==> src/rtl/regfile_wb_arbiter.sv <==
// Purpose : shares the single register-file write port among NUM_REQ write-back sources, round-robin.
// Latency : 1 cycle from a transfer (valid & ready on a rising edge) to the registered rf_* outputs.
// Backpres: at most one req_ready_o bit per cycle; none while stall_i or rst_i is high.
//
// Ports:
//   clk_i, rst_i          clock, asynchronous active-high reset
//   stall_i               pipeline stall, suppresses every grant
//   req_valid_i/addr/data per-requester write request (0=ALU, 1=LSU, 2=MUL)
//   req_ready_o           per-requester grant, one-hot or zero
//   rf_we_o/waddr/wdata   registered register-file write port
//   grant_id_o            index of the requester whose write is presented this cycle

package riscv_cpu_pkg;
    localparam int ADDR_WIDTH = 5;
    localparam int DATA_WIDTH = 32;
endpackage

module regfile_wb_arbiter
    import riscv_cpu_pkg::*;
#(
    parameter  int NUM_REQ = 3,
    localparam int ID_W    = $clog2(NUM_REQ)
) (
    input  logic                                 clk_i,
    input  logic                                 rst_i,
    input  logic                                 stall_i,
    input  logic [NUM_REQ-1:0]                   req_valid_i,
    input  logic [NUM_REQ-1:0][ADDR_WIDTH-1:0]   req_addr_i,
    input  logic [NUM_REQ-1:0][DATA_WIDTH-1:0]   req_data_i,
    output logic [NUM_REQ-1:0]                   req_ready_o,
    output logic                                 rf_we_o,
    output logic [ADDR_WIDTH-1:0]                rf_waddr_o,
    output logic [DATA_WIDTH-1:0]                rf_wdata_o,
    output logic [ID_W-1:0]                      grant_id_o
);

    localparam logic [ID_W-1:0] LAST_ID = ID_W'(NUM_REQ - 1);

    logic [ID_W-1:0] rr_ptr;
    logic [ID_W-1:0] sel_idx;
    logic            sel_vld;
    logic            xfer;

    // Scan offsets from farthest to nearest so the requester closest to rr_ptr
    // overwrites any earlier candidate; no early-exit flag is needed.
    always_comb begin
        sel_vld = 1'b0;
        sel_idx = '0;
        for (int k = NUM_REQ - 1; k >= 0; k--) begin
            logic [ID_W-1:0] cand;
            cand = ID_W'((int'(rr_ptr) + k) % NUM_REQ);
            if (req_valid_i[cand]) begin
                sel_vld = 1'b1;
                sel_idx = cand;
            end
        end
    end

    // Grant is a function of valid, stall and rr_ptr only; address/data never
    // influence it. Reset also masks it so nothing transfers while held.
    always_comb begin
        req_ready_o = '0;
        if (sel_vld && !stall_i && !rst_i) begin
            req_ready_o[sel_idx] = 1'b1;
        end
    end

    assign xfer = |req_ready_o;

    always_ff @(posedge clk_i or posedge rst_i) begin
        if (rst_i) begin
            rr_ptr     <= '0;
            rf_we_o    <= 1'b0;
            rf_waddr_o <= '0;
            rf_wdata_o <= '0;
            grant_id_o <= '0;
        end else begin
            rf_we_o <= 1'b0;
            if (xfer) begin
                // x0 writes are accepted (they consume a slot and advance the
                // pointer) but never raise the write enable.
                rf_we_o    <= (req_addr_i[sel_idx] != '0);
                rf_waddr_o <= req_addr_i[sel_idx];
                rf_wdata_o <= req_data_i[sel_idx];
                grant_id_o <= sel_idx;
                rr_ptr     <= (sel_idx == LAST_ID) ? '0 : sel_idx + ID_W'(1);
            end
        end
    end

endmodule

==> config.mk <==
export PLATFORM = ihp-sg13g2
export DESIGN_NAME = regfile_wb_arbiter
export DESIGN_NICKNAME = d
export VERILOG_FILES = /design/src/rtl/regfile_wb_arbiter.sv
export SDC_FILE = /design/constraint.sdc
export NUM_CORES = 1
export LEC_CHECK = 0
export BUFFER_PORTS_ARGS = -buffer_cell sg13g2_buf_2
export CAP_MARGIN = 20
export CORE_MARGIN = 20
export CORE_UTILIZATION = 47
export DETAILED_ROUTE_END_ITERATION = 10
export PLACE_DENSITY = 0.78
export SKIP_CTS_REPAIR_TIMING = 1
export SLEW_MARGIN = 15
export SYNTH_ARGS = -nofsm -noshare
export SYNTH_HDL_FRONTEND = slang
export SYNTH_SLANG_ARGS = --single-unit
==> constraint.sdc <==
create_clock -name clk_i -period 2 [get_ports clk_i]
set_input_delay 0.6 -clock clk_i [delete_from_list [all_inputs] [get_ports clk_i]]
set_output_delay 0.6 -clock clk_i [all_outputs]
set_load 0.02 [all_outputs]
# Yosys cells after proc, flatten, opt, wreduce, memory -nomap -nowiden
# Index checks and enable logic that the tools add are counted.
[op_classes]
n_mux = 21
reduce_logical = 7
magnitude_cmp = 5
n_eq_ne = 1
addsub = 3
div_mod_pow = 3
[ops]
columns = ["cell", "n"]
rows = [
  ["binary-select mux 32 bit (select 2 bit)", 1],
  ["remainder unit 32 x 3 -> 32 bit, second input constant", 2],
  ["remainder unit 3 x 3 -> 32 bit, second input constant", 1],
  ["two-way mux 32 bit", 1],
  ["< comparator 2 x 3 -> 1 bit, second input constant", 4],
  ["binary-select mux 5 bit (select 2 bit)", 1],
  ["two-way mux 1 bit", 8],
  ["two-way mux 2 bit", 4],
  ["binary-select mux 1 bit (select 2 bit)", 3],
  ["two-way mux 5 bit", 1],
  ["nonzero test 5 bit", 1],
  ["adder 2 x 1 -> 3 bit, second input constant", 1],
  ["adder 2 x 2 -> 3 bit, second input constant", 1],
  ["logical AND 1 bit", 3],
  ["two-way mux 3 bit", 1],
  ["OR reduction 3 bit", 1],
  ["adder 2 x 1 -> 2 bit, second input constant", 1],
  ["demux 1 bit (select 2 bit)", 1],
  ["equality test 2 bit, second input constant", 1],
  ["greater-or-equal comparator 2 x 1 -> 1 bit, second input constant", 1],
  ["logical NOT 1 bit", 2],
]
[word_totals]
input_bits = 117
elab_cells = 45
regBits = 42

# Depth between registers and ports, before layout
# Gate-level depths: netlist of the first run.
[logic_depth]
ltp_word = 14
ltp_mapped = 9

# Least setup slack after synthesis of the first run
# Ideal clock, no wire load.
[synth_path]
path_kind = "in2out"
startpoint = "input port req_valid_i[0]"
endpoint = "output port req_ready_o[0]"
n_path_buf = 3
arrival_time_ps = 1361
stages = 7
setup_slack_ps = 39
path_cell_list = "buf_16 > a21oi_2 > o21ai_1 > a21o_1 > buf_8 > buf_16 > and3_1"
[synth_via]
elab_chain_len = 10
elab_cells_between_ends = 20
classes_between = "order compare: 2; mux: 15; reduce/logical: 3"
[synth_rtl]
columns = ["element", "line_no", "text"]
rows = [
  ["start: declaration", "27", "input logic [NUM_REQ-1:0] req_valid_i,"],
  ["binary-select mux 1 bit (select 2 bit)", "52", "if (req_valid_i[cand]) begin"],
  ["two-way mux 1 bit (implied by the code)", "52", ""],
  ["two-way mux 2 bit (3 in a row)", "52", ""],
  ["< comparator 2 x 3 -> 1 bit (implied by the code) / greater-or-equal comparator 2 x 1 -> 1 bit (equally long branches)", "64", "req_ready_o[sel_idx] = 1'b1;"],
  ["logical AND 1 bit (implied by the code)", "64", ""],
  ["two-way mux 1 bit (implied by the code)", "64", ""],
  ["demux 1 bit (select 2 bit)", "64", ""],
  ["two-way mux 3 bit *", "63", "if (sel_vld && !stall_i && !rst_i) begin"],
  ["end: declaration", "30", "output logic [NUM_REQ-1:0] req_ready_o,"],
]
# Mark *: on every way between the ends. The rest lies on a longest branch, timed or not. The select of a mux whose other input is x is not followed.

# Final worst setup path of the first run
[layout_path]
startpoint = "input port req_valid_i[2]"
endpoint = "output port req_ready_o[0]"
# The elaborated chain is that of the path after synthesis.

==> results_dict.tcl, run 1 <==
set metrics [dict create \
    outcome "completed" \
    cts_tree "done" \
    clock-sinks 41 \
    drive_gt1_share_pct 43.2 \
    post-place-ws_ns 0.0420 \
    arrival_ns 1.26 \
    max_cap_violations 0 \
    use_metal4_pct 0 \
    grt_pass1_vias 2438 \
    place_inst 387 \
    synth_comb_area_leader "multiplexers" \
    synthSimpleGateAreaFrac_pct 3.19 \
    cp.depth 5 \
    switching_share_pct 24.3 \
    skew_ns 0.00561 \
    clock_power_share_pct 13.8 \
    drv_fanout 0 \
    syn_inst 211 \
    power_density_nw_per_um2 426 \
    grt_max_degree 9 \
    grt_first_pass_wirelength_um 17200 \
    drt-metal2-wl_um 6190 \
    synth_area_leader_cell "dfrbpq_1" \
    synth.distinct_cells 20 \
    h-tree-depth 3 \
    fin_setup_tns_ns 0 \
    leakage_nw 244 \
    layout_common_cells "buf_2 (161), mux2_1 (98), dfrbpq_1 (41)" \
    combPwrFrac_pct 31.4 \
    startpoint_type "primary input" \
    antenna_found_initial 0 \
    wirelength_um 11600 \
    ios 160 \
    vias_per_cell 5.22 \
    hold_class "register to register" \
    clk_latency_ns 0.22 \
    coreArea_um2 9430 \
    vias 2104 \
    fin_crit_sh_pct 92.8 \
    cp_num_buf_inv 2 \
    final_common_cell "buf_2" \
    synth.area.top_cells "dfrbpq_1 (43%), mux2_1 (38%), buf_16 (4.8%)" \
    design_area_um2 6230 \
    dp_hpwl_um 10100 \
    finalMaxSlewViolations 0 \
    die_w_um 140 \
    internal_power_mw 2.01 \
    grt-busiest-layer "Metal2" \
    metal2_usage_pct 19.8 \
    synth_area_per_cell_um2 22.4 \
    syn_to_final_growth_pct 32.0 \
    dieArea_um2 19700 \
    yosysWarnings 1 \
    worst-setup-path-type "primary input to output pin" \
    rsz0062_at_grt "no" \
    clk_pin_slew_ns 0.04 \
    gr-total-overflow 0 \
    numPortBuffers 159 \
    track_usage_pct 8.11 \
    clk_path_buf_depth 2 \
    rows 25 \
    grtUsagemetal3_pct 13.4 \
    muxShareOfSynthArea_pct 38.5 \
    ys_seq_elements 41 \
    synth_nets 328 \
    cp_slowest_cell "and3_1" \
    switchingPower_uw 645 \
    fp.dieH_um 140 \
    wl_per_cell_um 28.9 \
    remaining_drc_errors 0 \
    cts_inserted_buffers 9 \
    seqPwrFrac_pct 54.8 \
    max_freq_mhz 539 \
    end_kind "output pin" \
    crit_fanout 5 \
    num_tap_cells 0 \
    nNetsFinal 515 \
    synth_top_cell_area_share_pct 42.6 \
    final.min_clock_period_ns 1.86 \
    peakVddDrop_mv 3.00 \
    timing.hold.ws_ns 0.311 \
    critPathTopFamily "simple AND/OR/NAND/NOR gates" \
    seq_area_frac_synth_pct 42.6 \
    cts-root-buf "buf_4" \
    crit_chain "buf_2 > and3_1 > a21oi_1 > and3_1 > buf_2" \
    r2r_cells 8 \
    synth_compound_area_share_pct 7.57 \
    final_cells 403 \
    num_antenna_cells 0 \
    place_area_um2 6060 \
    hold_violations 0 \
    worstPathRequired_ns 1.40 \
    synth-xor-area-share_pct 0 \
    setup_slack_ns 0.144 \
    dr_wl_metal4_um 114 \
    slew-limit-headroom_pct 91.1 \
    setup_viol 0 \
    max_stage_delay_ns 0.19 \
    drtIter0Drc 65 \
    gp_congestion 0.589 \
    postRouteAntennaNets 0 \
    first_pass_iters 4 \
    start_util_pct 50.0 \
    hold_depth 1 \
    synth_area_um2 4720 \
    worst_slew_pin_slew_ns 0.223 \
    metal3WireLength_um 5350 \
]
[power by group through the flow]
stage          Combinational [mW]  Sequential [mW]  Clock, mW
3_3_place_gp                0.826             1.46          0
4_1_cts                     0.845             1.46      0.378
3_5_place_dp                0.843             1.47          0
5_1_grt                     0.895             1.47      0.412
6_report                    0.832             1.46      0.367
2_1_floorplan               0.448             1.58          0
[registers in the layout, indices dropped and copies added (netlist names)]
name and cells:
rf_we_o 1, rr_ptr 1, grant_id_o 2, rf_waddr_o 5, rf_wdata_o 32
[per-layer routing]
layer	vias up	part of all wire, %
Metal1	1186	-
Metal2	891	53
Metal3	27	46
Metal4	0	0.98
Metal5	-	0
[logic make-up after synthesis]
| logic type | count (synthesis) |
|---|---|
| AOI/OAI and AO/OA | 31 |
| buffers and inverters | 22 |
| and+or+nand+nor | 17 |
| DFF | 41 |
| muxes | 100 |
[per-stage QoR]
step	utilization (%)	power (mW)
2_1_floorplan	-	2.03
3_3_place_gp	64.2	2.29
3_5_place_dp	64.2	2.31
4_1_cts	66.0	2.68
5_1_grt	66.0	2.78
6_report	66.0	2.65
[cell usage after synthesis]
cell / count
dfrbpq_1: 41
buf_4: 4
o21ai_1: 4
inv_1: 6
nor3_1: 2
nor4_1: 1
and3_1: 2
mux2_1: 98
a21oi_2: 1
buf_16: 5
buf_8: 1
a21oi_1: 2
a21o_1: 15
nor2b_1: 2
nor2_1: 2
a22oi_1: 9
mux2_2: 2
nand2_1: 7
or3_1: 1
buf_1: 6
[area by class of cell]
type | instances | area (um2)
fill | 470 | 3210
multi-input combinational | 148 | 2330
sequential | 41 | 2010
timing repair buffer | 192 | 1690
clock buffer | 9 | 131
clock inverter | 7 | 38.1
inverter | 6 | 32.7
[final timing paths]
kind	start	endpoint	slack (ns)
max	req_valid_i[2]	req_ready_o[0]	0.14
max reg2reg	grant_id_o[0]	rf_wdata_o[10]	0.51
max in group asynchronous	rst_i	rf_waddr_o[2]	0.85
min reg2reg	grant_id_o[1]	grant_id_o[1]	0.31
min in group asynchronous	rst_i	rf_waddr_o[1]	0.72
min	grant_id_o[1]	grant_id_o[1]	0.31
(Power assumes the default switching activity.)
==> run 2, diff against run 1 <==
==> constraint.sdc (replaced) <==
create_clock -name clk_i -period 2 [get_ports clk_i]
set_input_delay 0.4 -clock clk_i [delete_from_list [all_inputs] [get_ports clk_i]]
set_output_delay 0.4 -clock clk_i [all_outputs]
set_load 0.005 [all_outputs]
==> results_dict.tcl, run 2 (same netlist as run 1, synthesis figures left out) <==
set metrics [dict create \
    outcome "completed" \
    clk_path_buf_depth 2 \
    end_kind "output pin" \
    vias 2115 \
    peakVddDrop_mv 3.25 \
    grt_pass1_vias 2417 \
    hold_class "register to register" \
    first_pass_iters 4 \
    largestRegisters "rf_wdata_o: 32 flops, rf_waddr_o: 5 flops, grant_id_o: 2 flops" \
    grt_first_pass_wirelength_um 17000 \
    final_common_cell "buf_2" \
    utilization_pct 66.0 \
    startpoint_type "register" \
    gp_congestion 0.588 \
    num_tap_cells 0 \
    r2r_cells 7 \
    fp.dieH_um 140 \
    holdPathEnd "rf_waddr_o[1]" \
    drv_fanout 0 \
    finalMaxSlewViolations 0 \
    ios 160 \
    drtIter0Drc 132 \
    wl_per_cell_um 29.3 \
    dp_hpwl_um 10000 \
    cts-root-buf "buf_4" \
    vias_per_cell 5.33 \
    num_antenna_cells 0 \
    worstPathRequired_ns 1.60 \
    rrSetupSlack_ns 0.47 \
    numPortBuffers 159 \
    worstReg2RegEnd "rf_wdata_o[10]" \
    track_usage_pct 8.02 \
    rsz0062_at_grt "no" \
    arrival_ns 1.23 \
    dieArea_um2 19700 \
    fin_crit_sh_pct 81.7 \
    fillers 452 \
    rows 25 \
    setup_slack_ns 0.367 \
    max_freq_mhz 612 \
    h-tree-depth 3 \
    total_power_mw 2.53 \
    layout_common_cells "buf_2 (165), mux2_1 (98), dfrbpq_1 (41)" \
    grt_max_degree 9 \
    syn_to_final_growth_pct 31.9 \
    max_cap_violations 0 \
    nNetsFinal 509 \
    postRouteAntennaNets 0 \
    hold_violations 0 \
    largest_register_ffs 32 \
    crit_fanout 7 \
    skew_ns 0.00258 \
    gr-total-overflow 0 \
    min-delay-start "rf_waddr_o[1]" \
    worst_slew_pin_slew_ns 0.301 \
    timing.hold.ws_ns 0.306 \
    final.min_clock_period_ns 1.63 \
    clock-sinks 41 \
    clk_pin_slew_ns 0.04 \
    die_w_um 140 \
    power_density_nw_per_um2 407 \
    cts_tree "done" \
    leakage_nw 249 \
    post-place-ws_ns 0.277 \
    wirelength_um 11600 \
    regMostFlops "rf_wdata_o" \
    coreArea_um2 9430 \
    cts_inserted_buffers 9 \
    slew-limit-headroom_pct 88.0 \
    hold_depth 2 \
    clk_latency_ns 0.22 \
    remaining_drc_errors 0 \
    worst-setup-path-type "register to output pin" \
    fin_setup_tns_ns 0 \
    reg2reg_from "rr_ptr[0]" \
    drive_gt1_share_pct 45.3 \
    setup_viol 0 \
    antenna_found_initial 0 \
    start_util_pct 50.0 \
]
==> run 2: power by group <==
part           switching, mW  total [mW]  internal [mW]
logic                  0.263       0.717          0.455
clock network          0.186       0.362          0.176
registers             0.0714        1.45           1.38
total                  0.520        2.53           2.01
==> run 2: worst max-delay path by stage <==
stage | startpoint | end | slack (ns) | cells after the start
after floorplan | req_valid_i[0] | req_ready_o[0] | 0.49 | 7
after global placement | req_valid_i[0] | rf_wdata_o[8] | 0.31 | 7
after detailed placement | req_valid_i[0] | rf_wdata_o[10] | 0.28 | 7
after CTS | rr_ptr[0] | req_ready_o[0] | 0.38 | 5
final | rr_ptr[0] | req_ready_o[0] | 0.37 | 5
after global routing | rr_ptr[0] | req_ready_o[2] | 0.28 | 5
==> run 2: critical path, cell delays in order, from the launching register on <==
cell      delay (ns)
dfrbpq_1        0.21
inv_1           0.06
o21ai_1         0.27
a21oi_1         0.24
and3_1          0.15
buf_2           0.08
==> run 2: routing by layer <==
| layer | global-route usage (%) | wire (um) | part of all wire [%] | up-vias |
|---|---|---|---|---|
| Metal1 | - | - | - | 1169 |
| Metal3 | 13.2 | 5360 | 46 | 14 |
| Metal2 | 19.6 | 6220 | 53 | 932 |
| Metal5 | 0 | 0 | 0 | - |
| Metal4 | 0 | 49 | 0.42 | 0 |
==> run 2: per-stage QoR <==
stage | cell area (um2) | cells
after detailed placement | 6060 | 381
after CTS | 6230 | 397
final | 6230 | 397
after global placement | 6060 | 381
after floorplan | 4720 | 211
after global routing | 6230 | 397
==> run 2: cell type report <==
cell class / count / area [um2] / area share [%]
Inverter: 6 / 32.7 / 0.525
Sequential cell: 41 / 2010 / 32.3
Multi-Input combinational cell: 148 / 2330 / 37.4
Clock inverter: 7 / 38.1 / 0.612
Timing Repair Buffer: 186 / 1690 / 27.1
Clock buffer: 9 / 131 / 2.10
